File: src/rtl/alu_cmd_tx.sv
// alu_cmd_tx: buffers a packet of 32-bit operand words, then emits it as a framed byte stream.
// Optional macro ALU_TX_CRLF_EN appends a 0x0D 0x0A trailer and counts it in LEN.

module alu_cmd_tx #(
  parameter int MAX_WORDS = 8,
  parameter int AXI_WIDTH = 8
) (
  input  logic        s_axis_aclk_i,
  input  logic        s_axis_arst_ni,
  input  logic [31:0] s_axis_tdata_i,
  input  logic [7:0]  s_axis_tuser_i,
  input  logic        s_axis_tvalid_i,
  input  logic        s_axis_tlast_i,
  output logic        s_axis_tready_o,
  output logic [7:0]  m_axis_tdata_o,
  output logic        m_axis_tvalid_o,
  output logic        m_axis_tlast_o,
  input  logic        m_axis_tready_i,
  output logic        overflow_o,
  output logic        busy_o
);

  // Valid/ready on both sides: a beat transfers on a rising edge where tvalid and tready are
  // both high; the source keeps tdata/tlast stable from raising tvalid until that transfer.

  if (AXI_WIDTH != 8) begin : g_width_check
    $error("alu_cmd_tx: AXI_WIDTH must be 8");
  end

  localparam int         AW    = (MAX_WORDS > 1) ? $clog2(MAX_WORDS) : 1;
  localparam logic [7:0] MAX_N = 8'(MAX_WORDS);

`ifdef ALU_TX_CRLF_EN
  localparam logic [15:0] TRAIL_BYTES = 16'd2;
  typedef enum logic [1:0] {COLLECT, HDR, DATA, TRAIL} state_e;
`else
  localparam logic [15:0] TRAIL_BYTES = 16'd0;
  typedef enum logic [1:0] {COLLECT, HDR, DATA} state_e;
`endif

  state_e          state, state_n;
  logic [7:0]      count, count_n;
  logic [7:0]      opcode, opcode_n;
  logic            discard, discard_n;
  logic [1:0]      lane, lane_n;
  logic [AW-1:0]   widx, widx_n;
  logic [31:0]     buffer [MAX_WORDS];
  logic [31:0]     rd_word;
  logic [15:0]     len_n;
  logic            accept, m_hs, last_word;
  logic [7:0]      tdata_n;
  logic            tvalid_n, tlast_n, s_ready_n, ovf_n, busy_n;

  assign accept    = (state == COLLECT) && s_axis_tready_o && s_axis_tvalid_i;
  assign m_hs      = m_axis_tvalid_o && m_axis_tready_i;
  assign last_word = (8'(widx) == (count - 8'd1));

  always_ff @(posedge s_axis_aclk_i) begin
    if (!s_axis_arst_ni) state <= COLLECT;
    else                 state <= state_n;
  end

  always_comb begin
    state_n = state;
    case (state)
      COLLECT: if (accept && s_axis_tlast_i) state_n = HDR;
      HDR:     if (m_hs && lane == 2'd3) state_n = DATA;
`ifdef ALU_TX_CRLF_EN
      DATA:    if (m_hs && lane == 2'd3 && last_word) state_n = TRAIL;
      TRAIL:   if (m_hs && lane == 2'd1) state_n = COLLECT;
`else
      DATA:    if (m_hs && lane == 2'd3 && last_word) state_n = COLLECT;
`endif
      default: state_n = COLLECT;
    endcase
  end

  // Next values of the datapath registers; the outputs below are decoded from these.
  always_comb begin
    count_n   = count;
    opcode_n  = opcode;
    discard_n = discard;
    lane_n    = lane;
    widx_n    = widx;
    if (accept) begin
      if (count == 8'd0) opcode_n = s_axis_tuser_i;
      if (count < MAX_N) count_n = count + 8'd1;
      else               discard_n = 1'b1;
    end
    if (m_hs && state != COLLECT) begin
      lane_n = lane + 2'd1;
      if (state == DATA && lane == 2'd3) widx_n = widx + AW'(1);
    end
    if (state_n != state) lane_n = 2'd0;
    if (state_n != DATA)  widx_n = '0;
    if (state != COLLECT && state_n == COLLECT) begin
      count_n   = 8'd0;
      discard_n = 1'b0;
    end
  end

  always_comb begin
    len_n     = 16'd4 + {6'd0, count_n, 2'b00} + TRAIL_BYTES;
    rd_word   = buffer[widx_n];
    tvalid_n  = (state_n != COLLECT);
    s_ready_n = (state_n == COLLECT);
    busy_n    = (state_n != COLLECT);
    ovf_n     = accept && s_axis_tlast_i && discard_n;
    tdata_n   = 8'd0;
    tlast_n   = 1'b0;
    case (state_n)
      HDR: begin
        case (lane_n)
          2'd0:    tdata_n = opcode_n;
          2'd1:    tdata_n = count_n;
          2'd2:    tdata_n = len_n[7:0];
          default: tdata_n = len_n[15:8];
        endcase
      end
      DATA: begin
        case (lane_n)
          2'd0:    tdata_n = rd_word[7:0];
          2'd1:    tdata_n = rd_word[15:8];
          2'd2:    tdata_n = rd_word[23:16];
          default: tdata_n = rd_word[31:24];
        endcase
`ifndef ALU_TX_CRLF_EN
        tlast_n = (lane_n == 2'd3) && (8'(widx_n) == (count_n - 8'd1));
`endif
      end
`ifdef ALU_TX_CRLF_EN
      TRAIL: begin
        tdata_n = lane_n[0] ? 8'h0A : 8'h0D;
        tlast_n = lane_n[0];
      end
`endif
      default: ;
    endcase
  end

  always_ff @(posedge s_axis_aclk_i) begin
    if (!s_axis_arst_ni) begin
      count           <= 8'd0;
      opcode          <= 8'd0;
      discard         <= 1'b0;
      lane            <= 2'd0;
      widx            <= '0;
      s_axis_tready_o <= 1'b0;
      m_axis_tdata_o  <= 8'd0;
      m_axis_tvalid_o <= 1'b0;
      m_axis_tlast_o  <= 1'b0;
      overflow_o      <= 1'b0;
      busy_o          <= 1'b0;
    end else begin
      count           <= count_n;
      opcode          <= opcode_n;
      discard         <= discard_n;
      lane            <= lane_n;
      widx            <= widx_n;
      s_axis_tready_o <= s_ready_n;
      m_axis_tdata_o  <= tdata_n;
      m_axis_tvalid_o <= tvalid_n;
      m_axis_tlast_o  <= tlast_n;
      overflow_o      <= ovf_n;
      busy_o          <= busy_n;
    end
  end

  // Words past MAX_WORDS are accepted but never stored.
  always_ff @(posedge s_axis_aclk_i) begin
    if (accept && count < MAX_N) buffer[count[AW-1:0]] <= s_axis_tdata_i;
  end

endmodule

File: config.mk
export PLATFORM = asap7
export DESIGN_NAME = alu_cmd_tx
export DESIGN_NICKNAME = d
export VERILOG_FILES = /design/src/rtl/alu_cmd_tx.sv
export SDC_FILE = /design/constraint.sdc
export NUM_CORES = 1
export LEC_CHECK = 0
export ABC_AREA = 1
export ABC_CLOCK_PERIOD_IN_PS = 557
export BUFFER_PORTS_ARGS = -buffer_cell BUFx2_ASAP7_75t_R
export CAP_MARGIN = 15
export CORE_MARGIN = 2
export CORE_UTILIZATION = 55
export CORNER = WC
export DETAILED_ROUTE_END_ITERATION = 7
export PLACE_DENSITY = 0.84
export SYNTH_ARGS = -nofsm -noshare
export SYNTH_HDL_FRONTEND = slang
export SYNTH_SLANG_ARGS = --single-unit
File: constraint.sdc
# times in ps, capacitances in fF
create_clock -name s_axis_aclk_i -period 557 [get_ports s_axis_aclk_i]
set_input_delay 55.7 -clock s_axis_aclk_i [delete_from_list [all_inputs] [get_ports s_axis_aclk_i]]
set_output_delay 55.7 -clock s_axis_aclk_i [all_outputs]
set_load 1 [all_outputs]
# Word-level counts from Yosys, hierarchy flattened
# Memories as Yosys holds them, arrays and structs flattened.
# Cells that the tools add are included.
# W data, S select, Z words.
dict set report totals {
  ramBits 256
  out_inout_bits 13
  memories 1
  reg_bits 36
  wordCells 72
  inputBits 45
}
dict set report op_classes {
  n_addsub 6
  n_reduce_logical 19
  n_lt_le_gt_ge 1
  n_mux 22
  n_eq_ne 12
}
# name depth width rd rd_ports_with_merged_regs write_ports line_no
set mem_list {}
lappend mem_list {buffer 8 32 1 0 1 47} ;# logic [31:0] buffer [MAX_WORDS];
# operator n
set op_table {}
lappend op_table {{$pmux W8 S3} 2}
lappend op_table {{$mux W8} 5}
lappend op_table {{$eq A3 B8 Y1} 2}
lappend op_table {{$pmux W8 S2} 1}
lappend op_table {{$sub A8 B1 Y8 const B} 2}
lappend op_table {{$logic_and A1 B1 Y1} 12}
lappend op_table {{$add A3 B10 Y11 const A} 1}
lappend op_table {{$eq A2 B2 Y1 const B} 5}
lappend op_table {{$mux W2} 5}
lappend op_table {{$mux W3} 3}
lappend op_table {{$add A8 B1 Y8 const B} 1}
lappend op_table {{$logic_not A8 Y1} 1}
lappend op_table {{$lt A8 B4 Y1 const B} 1}
lappend op_table {{$eq A2 B1 Y1 const B} 3}
lappend op_table {{$logic_not A2 Y1} 3}
lappend op_table {{$pmux W2 S3} 1}
lappend op_table {{$mux W1} 5}
lappend op_table {{$reduce_bool A2 Y1} 2}
lappend op_table {{$add A3 B1 Y3 const B} 1}
lappend op_table {{$add A2 B1 Y2 const B} 1}
lappend op_table {{$ne A2 B2 Y1} 1}
lappend op_table {{$ne A2 B2 Y1 const B} 1}
lappend op_table {{$reduce_and A2 Y1} 1}

# Logic depth before layout (Yosys ltp)
# Gate-level depths: netlist of the first run.
dict set report logic_depth {
  depth_word 12
  depth_mapped 17
  depth_no_buf 15
}

# Least setup slack after synthesis of the first run
# Ideal clock, no wire load.
dict set report synth_path {
  path_kind {reg2reg}
  start {register count[4]}
  end {register m_axis_tdata_o[4]}
  t_arrival_ps 584.1
  n_path_buf 1
  required_time_ps 527.1
  stages_incl_launch_ff 17
  path_slack_ps -57.0
  path_cell_list {DFFHQNx1 -> NAND2x1 -> NOR2x1 -> NAND2x1 -> NOR2x1 -> NAND2x1 -> OAI21x1 -> NAND2x1 -> NAND2x1 -> NOR2x1 -> NAND2x1 -> BUFx6f -> AOI21x1 -> NAND2x1 -> NAND2x1 -> OAI21x1 -> AOI21x1}
}
dict set report synth_via {
  elab_chain_cells 11
  elab_cells_between_ends 29
  classes_between {add/sub (3); order compare (1); eq/ne (7); mux (12); reduce/logical (5); memory (1)}
}
# element line_no
set synth_rtl {}
lappend synth_rtl {{start: declaration} 42} ;# logic [7:0] count, count_n;
lappend synth_rtl {{start signal: assignment} 155} ;# count <= count_n;
lappend synth_rtl {{$sub A8 B1 Y8} 56} ;# assign last_word = (8'(widx) == (count - 8'd1));
lappend synth_rtl {{$eq A3 B8 Y1} 56}
lappend synth_rtl {{$logic_and A1 B1 Y1} 72} ;# DATA: if (m_hs && lane == 2'd3 && last_word) state_n = COLLECT;
lappend synth_rtl {{$mux W2} 72}
lappend synth_rtl {{$pmux W2 S3} 65} ;# case (state)
lappend synth_rtl {{$logic_not A2 Y1} 96} ;# if (state != COLLECT && state_n == COLLECT) begin
lappend synth_rtl {{$logic_and A1 B1 Y1} 96}
lappend synth_rtl {{$mux W8} 96}
lappend synth_rtl {{$add A3 B10 Y11} 103} ;# len_n = 16'd4 + {6'd0, count_n, 2'b00} + TRAIL_BYTES;
lappend synth_rtl {{$pmux W8 S3} 113} ;# case (lane_n)
lappend synth_rtl {{$pmux W8 S2 *} 111} ;# case (state_n)
lappend synth_rtl {{end signal: assignment} 161} ;# m_axis_tdata_o <= tdata_n;
lappend synth_rtl {{end: declaration} 15} ;# output logic [7:0] m_axis_tdata_o,
# Mark *: on every way between the ends. The rest lies on a longest branch, timed or not.
# A chain may end at the register's enable or synchronous reset.

# Worst setup path after layout of the first run
dict set report layout_path {
  start {register count[2]}
  end {register m_axis_tdata_o[5]}
}
# Same word-level chain as after synthesis.

==> results of run 1 <==
## Yosys cell counts
cell / count / area [um2]
NOR2x1: 338 / 29.6
AOI21x1: 204 / 23.8
BUFx3: 21 / 1.84
AND3x1: 10 / 0.875
NOR3x1: 4 / 0.642
AOI211x1: 1 / 0.175
XNOR2x2: 2 / 0.321
XOR2x1: 2 / 0.350
AOI22x1: 1 / 0.146
OAI21x1: 54 / 6.30
NAND2x1: 238 / 20.8
AND2x2: 58 / 5.07
AO22x1: 6 / 0.787
BUFx2: 86 / 6.27
XOR2x2: 12 / 1.92
INVx1: 77 / 3.37
AND4x1: 4 / 0.408
NAND3x2: 1 / 0.292
BUFx6f: 5 / 0.729
NAND3x1: 7 / 1.12
OA21x2: 6 / 0.612
BUFx4f: 2 / 0.233
NOR2x2: 3 / 0.437
DFFHQNx1: 292 / 85.1
OR3x1: 2 / 0.175
OA22x2: 1 / 0.146
AO21x1: 275 / 24.1
INVx2: 3 / 0.175
NAND2x2: 1 / 0.146
INVx3: 1 / 0.0729
## state kept, by name (all words and copies together), names as in the netlist
register         flops
buffer             256
count                8
m_axis_tdata_o       8
opcode               8
widx                 3
lane                 2
state                2
busy_o               1
discard              1
m_axis_tlast_o       1
overflow_o           1
s_axis_tready_o      1
## cell usage in the layout, fill, tap and decap left out, drive strengths merged, types with 2 or more instances in the layout
| cell type | netlist | final |
|---|---|---|
| NOR2 | 341 | 341 |
| OR3 | 2 | 2 |
| NAND3 | 8 | 8 |
| XNOR2 | 2 | 2 |
| INV | 81 | 82 |
| OAI21 | 54 | 54 |
| AOI21 | 204 | 204 |
| NAND2 | 239 | 239 |
| NOR3 | 4 | 4 |
| XOR2 | 14 | 14 |
| AO21 | 275 | 275 |
| AND2 | 58 | 58 |
| BUF | 114 | 359 |
| AND4 | 4 | 4 |
| DFFHQN | 292 | 292 |
| AND3 | 10 | 10 |
| OA21 | 6 | 6 |
| AO22 | 6 | 6 |
## worst paths after layout
path | slack (ps) | endpoint | from
worst max-delay path | -41 | m_axis_tdata_o[5]$_SDFF_PN0_ | count[2]$_SDFF_PN0_
worst min-delay path | 11 | buffer[4][27]$_DFFE_PP_ | s_axis_tdata_i[27]
worst max register to register | -41 | m_axis_tdata_o[5]$_SDFF_PN0_ | count[2]$_SDFF_PN0_
worst min register to register | 106 | buffer[1][1]$_DFFE_PP_ | buffer[1][1]$_DFFE_PP_
## repair_timing
| item | in CTS | in global routing |
|---|---|---|
| pin swaps | 13 | 14 |
| resized for setup | 6 | 16 |
| setup buffers | 4 | 7 |
| hold endpoints to repair | 273 | 4 |
| hold buffers | 82 | 4 |
| setup endpoints to repair | 9 | 33 |
## power groups by stage
stage | logic (W) | registers [W] | clock network [W]
6_report | 0.000263 | 0.000720 | 0.000423
3_5_place_dp | 0.000252 | 0.000735 | 0
5_1_grt | 0.000277 | 0.000725 | 0.000442
3_3_place_gp | 0.000248 | 0.000734 | 0
2_1_floorplan | 0.000221 | 0.000728 | 0
4_1_cts | 0.000261 | 0.000720 | 0.000425
## worst max-delay path, stage by stage, from the launching register on
cell	delay, ps
DFFHQNx1	108
XOR2x1	53
XNOR2x2	61
NAND2x1	21
OAI21x1	29
BUFx6f	36
NAND2x2	23
NAND2x2	23
NOR2x2	28
NAND2x2	19
BUFx6f	38
AOI21x1	27
NAND2x1	26
NAND2x1	26
OAI21x1	21
AOI21x1	22
## logic make-up after synthesis
family	count (synthesis)	share of synthesized area [%]
flip-flops	292	39.4
AND/OR/NAND/NOR	666	27.6
AO/OA/AOI/OAI	548	25.9
buffers and inverters	195	5.87
XOR/XNOR	16	1.20
## final cells by class
type	count	area share, %
repair buffers	298	11.0
inverters	81	1.47
multi-input cells	1230	47.8
clock inverters	1	0.0293
well taps	144	1.69
flip-flops and latches	292	34.3
clock buffers	61	3.80
## per-layer routing
metal	track usage [%]	vias to the layer above	share of wire, %
M5	1.78	0	2.2
M7	0	-	0
M6	0	0	0
M3	19.5	925	48
M1	-	6007	-
M2	23.3	8177	37
M4	2.60	102	12
## metrics by stage
step	TNS, ps	instances	setup WS (ps)	util (%)
after floorplan	-278	1717	-35.5	-
after global placement	-308	1948	-43.9	60.0
after detailed placement	-358	1948	-49.5	60.0
after CTS	-237	2096	-34.9	64.2
after global routing	-441	2107	-57.2	64.7
final	-296	2107	-40.7	64.7
==> reports/metrics.yaml, run 1 <==
num_antenna_cells: 0
drv_slew: 0
fmax_mhz: 1670
grt_usage_pct: 9.72
cts_root_buffer: "BUFx4"
synth_warnings: 1
hp-class: "in2reg"
p_comb_share_pct: 18.7
clock_sinks: 292
max_slew_margin_pct: 41.6
routed_wl_um: 4610
crit_type: "reg2reg"
antenna_left: 0
dieArea_um2: 567
grt_remaining_overflow: 0
p_sw_share_pct: 25.1
grt_pass1_vias: 13907
fin_ws_ps: -40.7
drc_errors: 0
routed-wl-m3_um: 2210
wire_per_inst_um: 2.19
grt_max_degree: 46
fp-row-count: 72
clockBufferDepth: 3
multi_input_area_um2: 119
cp_data_arrival_time_ps: 715
setup_viol: 9
required_ps: 675
io_pins: 58
n_fill_cell: 1869
dp_hpwl_um: 3170
power_density_mw_per_mm2: 5660
tightest_slew_ps: 187
m4_wirelength_um: 565
syn_nets: 1762
switchingPower_w: 0.000353
end_kind: "flip-flop"
initial_core_util_pct: 56.2
cp-start-kind: "flip-flop"
hold_depth: 4
regArea_um2: 85.1
maxCapViolCount: 0
min_period_over_period_pct: 107
timing.final.crit_period_ps: 598
grt_pass1_wl_um: 7180
status: "finished with violations"
netlist_instances: 1717
dr.first_iter.drc_count: 297
firstDrtPassIters: 4
hold_viol: 0
gp_congestion: 0.593
nets: 1985
fin_area_um2: 248
pwr-share-clk_pct: 30.1
cts_buffers: 37
placed_area_um2: 230
synth_cell_types: 30
leakage_nw: 3320
cts_tree: "done"
area_growth_pct: 15.0
synth_seq_area_share_pct: 39.4
insertion_delay_ps: 147
m2Wirelength_um: 1730
violations: "setup timing"
power.share.sequential_pct: 51.2
cts.clk_slew.worst_paths_ps: 25
p_int_w: 0.00105
synthesis.area_per_instance_um2: 0.126
max-vdd-ir-drop_v: 0.00213
ys_ff_latch: 292
num_vias: 15211
timing.hold.ws_ps: 10.8
dieWidth_um: 23.8
syn_area_um2: 216
crit_fanout: 8
rsz0062_at_grt: "yes"
port_buffers: 57
drive_gt1_share_pct: 23.3
htreeDepth: 2
fp.coreArea_um2: 384
power.total_w: 0.00141
fin_skew_ps: 13.5
dieHeight_um: 23.8
reg2reg_depth: 15
via_per_inst: 7.22
Note: power is estimated with default switching activity, not from simulation.
==> run 2, diff against run 1 <==
Settings changed: CORE_UTILIZATION 55 to 56, PLACE_DENSITY 0.84 to 0.85.
==> reports/metrics.yaml, run 2 (synthesized netlist as in run 1, its figures left out) <==
multi_input_area_um2: 119  # +0.27%
switchingPower_w: 0.000353  # +0.11%
required_ps: 667  # -8 ps
dieHeight_um: 23.6  # -0.75%
gp_congestion: 0.587  # -1.0%
fin_area_um2: 249  # +0.25%
status: "finished with violations"
timing.final.crit_period_ps: 612  # +14.5 ps
layout_commonest_cell: "NOR2x1"
dp_slack_ps: -60.6  # -11.1 ps
initial_core_util_pct: 56.8  # +0.62 points
num_vias: 15353  # +0.93%
cp-start-kind: "flip-flop"
grt_remaining_overflow: 0  # unchanged
tightest_slew_ps: 202  # +15.0 ps
port_buffers: 57  # unchanged
highest_layer: "M5"
max-vdd-ir-drop_v: 0.00201  # -5.3%
min_period_over_period_pct: 110  # +2.6 points
fin_skew_ps: 11.7  # -1.80 ps
p_comb_share_pct: 19.2  # +0.5 points
clockBufferDepth: 3  # unchanged
power.share.sequential_pct: 52.3  # +1.1 points
max_slew_margin_pct: 36.9  # -4.7 points
layout_common_cells: "336 x NOR2x1, 292 x DFFHQNx1, 275 x AO21x1"
hp-class: "in2reg"
instances_no_fill: 2112  # +0.24%
crit_type: "reg2reg"
cp_data_arrival_time_ps: 722  # +6 ps
area_growth_pct: 15.3
power_density_mw_per_mm2: 5520  # -2.3%
cts_root_buffer: "BUFx4"
reg2reg_depth: 15  # unchanged
drc_errors: 0  # unchanged
grt_pass1_vias: 14185  # +2.0%
drv_slew: 0  # unchanged
grt_max_degree: 40  # -13%
grt_pass1_wl_um: 7450  # +3.7%
largest_reg_flops: 256  # unchanged
leakage_nw: 3380  # +1.6%
firstDrtPassIters: 5  # +1
cts_tree: "done"
dp_hpwl_um: 3280  # +3.2%
dieWidth_um: 23.6  # -0.75%
n_fill_cell: 1859  # -0.54%
fp-row-count: 72  # unchanged
m2Wirelength_um: 1730  # +0.41%
placed_area_um2: 230  # about the same
cts.clk_slew.worst_paths_ps: 22  # -2 ps
insertion_delay_ps: 142  # -5 ps
cts_buffers: 37  # unchanged
routed-wl-m3_um: 2410  # +8.9%
timing.hold.ws_ps: 7.47  # -3.34 ps
clock_sinks: 292  # unchanged
wire_per_inst_um: 2.28  # +4.2%
routed_wl_um: 4820  # +4.5%
htreeDepth: 2  # unchanged
fp.coreArea_um2: 380  # -1.1%
p_int_w: 0.00102  # -2.9%
io_pins: 58  # unchanged
p_sw_share_pct: 25.6  # +0.56 points
drive_gt1_share_pct: 23.7  # +0.45 points
antenna_left: 0  # unchanged
fmax_mhz: 1630  # -2.4%
fin_ws_ps: -55.2  # -14.5 ps
grt_usage_pct: 10.2  # +0.50 points
violations: "setup timing"
regArea_um2: 85.1  # unchanged
hold_viol: 0  # unchanged
maxCapViolCount: 0  # unchanged
tns_ps: -415  # -120 ps
nets: 1988  # +0.15%
crit_fanout: 7  # -1
setup_viol: 9  # unchanged
dieArea_um2: 559  # -1.5%
dr.first_iter.drc_count: 304  # +2.4%
num_antenna_cells: 0  # unchanged
dp.cells: 1952  # +0.21%
m4_wirelength_um: 551  # -2.5%
rsz0062_at_grt: "yes"
pwr-share-clk_pct: 28.5  # -1.6 points
via_per_inst: 7.27  # +0.69%
hold_depth: 4  # unchanged
end_kind: "flip-flop"
-- run 2: critical path: stages, from the launching register on --
cell and delay (ps):
DFFHQNx1 99, BUFx3 47, NAND3x2 27, XOR2x2 49, NOR2x1 21, AOI21x1 42, BUFx3 45, NOR2x2 22
NOR2x1 23, OA21x2 42, BUFx6f 42, AOI21x1 24, NAND2x1 17, NAND2x1 33, OAI21x1 21, AOI21x1 20
-- run 2: power groups by stage --
stage / registers [W] / logic (W) / clock network (W)
floorplan: 0.000728 / 0.000221 / 0
global placement: 0.000734 / 0.000249 / 0
detailed placement: 0.000735 / 0.000252 / 0
CTS: 0.000719 / 0.000262 / 0.000392
global route: 0.000724 / 0.000276 / 0.000411
finish: 0.000720 / 0.000264 / 0.000392
-- run 2: final cells by class --
type	instances	area share, %
Timing Repair Buffer	301	11.4
Clock buffer	63	3.51
Tap cell	144	1.69
Multi-Input combinational cell	1230	47.8
Inverter	81	1.47
Clock inverter	1	0.0293
Sequential cell	292	34.2
-- run 2: path summary, 6_finish.rpt --
| check | from | endpoint | slack, ps |
|---|---|---|---|
| setup / recovery | count[1]$_SDFF_PN0_ | m_axis_tdata_o[4]$_SDFF_PN0_ | -55 |
| hold / removal | s_axis_tuser_i[1] | opcode[1]$_SDFF_PN0_ | 7 |
| setup reg to reg | count[1]$_SDFF_PN0_ | m_axis_tdata_o[4]$_SDFF_PN0_ | -55 |
| hold reg to reg | buffer[1][0]$_DFFE_PP_ | buffer[1][0]$_DFFE_PP_ | 106 |
-- run 2: metrics by stage --
stage | power [W] | utilization (%)
finish | 0.00138 | 65.6
global route | 0.00141 | 65.6
CTS | 0.00137 | 65.3
detailed placement | 0.000987 | 60.6
global placement | 0.000982 | 60.6
floorplan | 0.000949 | -
-- run 2: layer usage --
layer	up-vias	track usage (%)
M1	6016	-
M2	8281	23.7
M3	959	21.5
M4	97	2.27
M5	0	1.89
M6	0	0
M7	-	0
-- run 2: repair_timing --
item | CTS | global route
setup buffers | 10 | 3
resized for setup | 43 | 12
pin swaps | 27 | 21
hold buffers | 76 | 0
hold endpoints to repair | 273 | 0
gates cloned | 7 | 1
endpoints found under the setup margin | 9 | 9
==> run 3, diff against run 2 <==
Settings changed: BUFFER_PORTS_ARGS -buffer_cell BUFx2_ASAP7_75t_R to unset, CORE_UTILIZATION 56 to 57, DONT_BUFFER_PORTS set to 1.
==> reports/metrics.yaml, run 3 (synthesized netlist as in run 1, its figures left out) <==
p_comb_share_pct: 19.3  # about the same
crit_type: "reg2reg"
initial_core_util_pct: 58.1  # +1.3 points
end_kind: "flip-flop"
grt_max_degree: 53  # +33%
drive_gt1_share_pct: 24.1  # +0.35 points
cts_root_buffer: "BUFx4"
max-vdd-ir-drop_v: 0.00196  # -2.6%
leakage_nw: 3380  # about the same
largest_reg_flops: 256  # unchanged
required_ps: 682  # +16 ps
hp-class: "in2reg"
via_per_inst: 7.22  # -0.69%
dp_hpwl_um: 3090  # -5.6%
cts_tree: "done"
gp_congestion: 0.587  # about the same
drc_errors: 0  # unchanged
fin_skew_ps: 14.0  # +2.32 ps
grt_pass1_wl_um: 7350  # -1.3%
area_growth_pct: 15.7
min_period_over_period_pct: 109  # -0.56 points
routed_wl_um: 4590  # -4.7%
nets: 2002  # +0.70%
crit_fanout: 33  # +26
cts.clk_slew.worst_paths_ps: 23  # about the same
firstDrtPassIters: 4  # -1
grt_pass1_vias: 14296  # +0.78%
cp_data_arrival_time_ps: 734  # +12 ps
fin_util_pct: 67.3  # +1.7 points
maxCapViolCount: 0  # unchanged
dieArea_um2: 551  # -1.5%
clockBufferDepth: 3  # unchanged
max_slew_margin_pct: 44.7  # +7.8 points
instances_no_fill: 2123  # +0.52%
p_int_w: 0.00103  # +1.3%
violations: "setup timing"
grt_remaining_overflow: 0  # unchanged
fp-row-count: 71  # -1.4%
cp-start-kind: "flip-flop"
dp.cells: 1882  # -3.6%
setup_viol: 9  # unchanged
num_antenna_cells: 0  # unchanged
p_sw_share_pct: 25.5  # -0.11 points
power.total_w: 0.00139  # +1.1%
num_vias: 15326  # -0.18%
dieWidth_um: 23.5  # -0.73%
io_pins: 58  # unchanged
fp.coreArea_um2: 372  # -2.2%
dieHeight_um: 23.5  # -0.73%
wire_per_inst_um: 2.16  # -5.2%
pwr-share-clk_pct: 29.0  # +0.5 points
dr.first_iter.drc_count: 331  # +8.9%
timing.final.crit_period_ps: 609  # -3.10 ps
cts_buffers: 37  # unchanged
power_density_mw_per_mm2: 5570  # +0.78%
layout_commonest_cell: "NOR2x1"
fmax_mhz: 1640  # +0.51%
r2r_slack_ps: -52  # +3 ps
antenna_left: 0  # unchanged
layout_common_cells: "335 x NOR2x1, 292 x DFFHQNx1, 275 x AO21x1"
tns_ps: -415  # +0.322 ps
grt_usage_pct: 10.0  # -0.20 points
htreeDepth: 2  # unchanged
fin_ws_ps: -52.0  # +3.10 ps
switchingPower_w: 0.000355  # +0.68%
port_buffers: 0  # -100%
power.share.sequential_pct: 51.7  # -0.6 points
clock_sinks: 292  # unchanged
status: "finished with violations"
tightest_slew_ps: 177  # -24.9 ps
rsz0062_at_grt: "yes"
insertion_delay_ps: 147  # +5 ps
hold_viol: 0  # unchanged
drv_slew: 0  # unchanged
-- run 3: area by class of cell --
type                    instances  area (um2)
clock buffers                  61        8.89
flip-flops and latches        292        85.1
multi-input cells            1230         119
repair buffers                315        29.2
well taps                     142        4.14
clock inverters                 2       0.175
fillers                      1750         122
inverters                      81        3.65
-- run 3: repair_timing --
item | in CTS | in global routing
pin swaps | 7 | 14
endpoints found under the setup margin | 29 | 100
hold buffers | 152 | 5
setup buffers | 11 | 10
hold endpoints to repair | 289 | 5
gates resized for setup | 19 | 18
cloned | 1 | 0
-- run 3: metrics by stage --
step / setup WS (ps) / instance area [um2] / hold WS (ps)
floorplan: -35.5 / 217 / 68.4
global placement: -49.5 / 226 / 62.2
detailed placement: -60.4 / 226 / 62.1
CTS: -45.4 / 248 / 0.00491
global route: -70.2 / 250 / 0.273
finish: -52.0 / 250 / 13.1
-- run 3: worst paths after layout --
kind | start | end | cells past startpoint
worst min-delay path | s_axis_tdata_i[30] | buffer[6][30]$_DFFE_PP_ | 4
worst max register to register | count[0]$_SDFF_PN0_ | m_axis_tdata_o[5]$_SDFF_PN0_ | 13
worst min register to register | buffer[5][19]$_DFFE_PP_ | buffer[5][19]$_DFFE_PP_ | 2
worst max-delay path | count[0]$_SDFF_PN0_ | m_axis_tdata_o[5]$_SDFF_PN0_ | 13
-- run 3: power by group through the flow --
stage / clock network (W) / logic, W / registers (W)
after floorplan: 0 / 0.000221 / 0.000728
after global placement: 0 / 0.000234 / 0.000733
after detailed placement: 0 / 0.000239 / 0.000734
after CTS: 0.000405 / 0.000266 / 0.000719
after global routing: 0.000423 / 0.000282 / 0.000725
final: 0.000404 / 0.000268 / 0.000719
-- run 3: critical path, cell delays in order, from the launching register on --
cell and delay, ps:
DFFHQNx1 109, XOR2x1 59, XOR2x2 59, NAND2x1 18, OAI21x1 45, AOI21x1 36, BUFx10 57, AOI21x1 39
OAI21x1 25, NAND2x1 24, NAND2x1 23, NAND2x1 28, OAI21x1 22, AOI21x1 21
-- run 3: layer usage --
| layer | wire, um | GRT usage [%] | vias to the layer above |
|---|---|---|---|
| M7 | 0 | 0 | - |
| M2 | 1680 | 23.1 | 8267 |
| M6 | 0 | 0 | 0 |
| M4 | 519 | 2.40 | 87 |
| M3 | 2310 | 21.2 | 926 |
| M1 | - | - | 6044 |
| M5 | 84 | 1.60 | 2 |
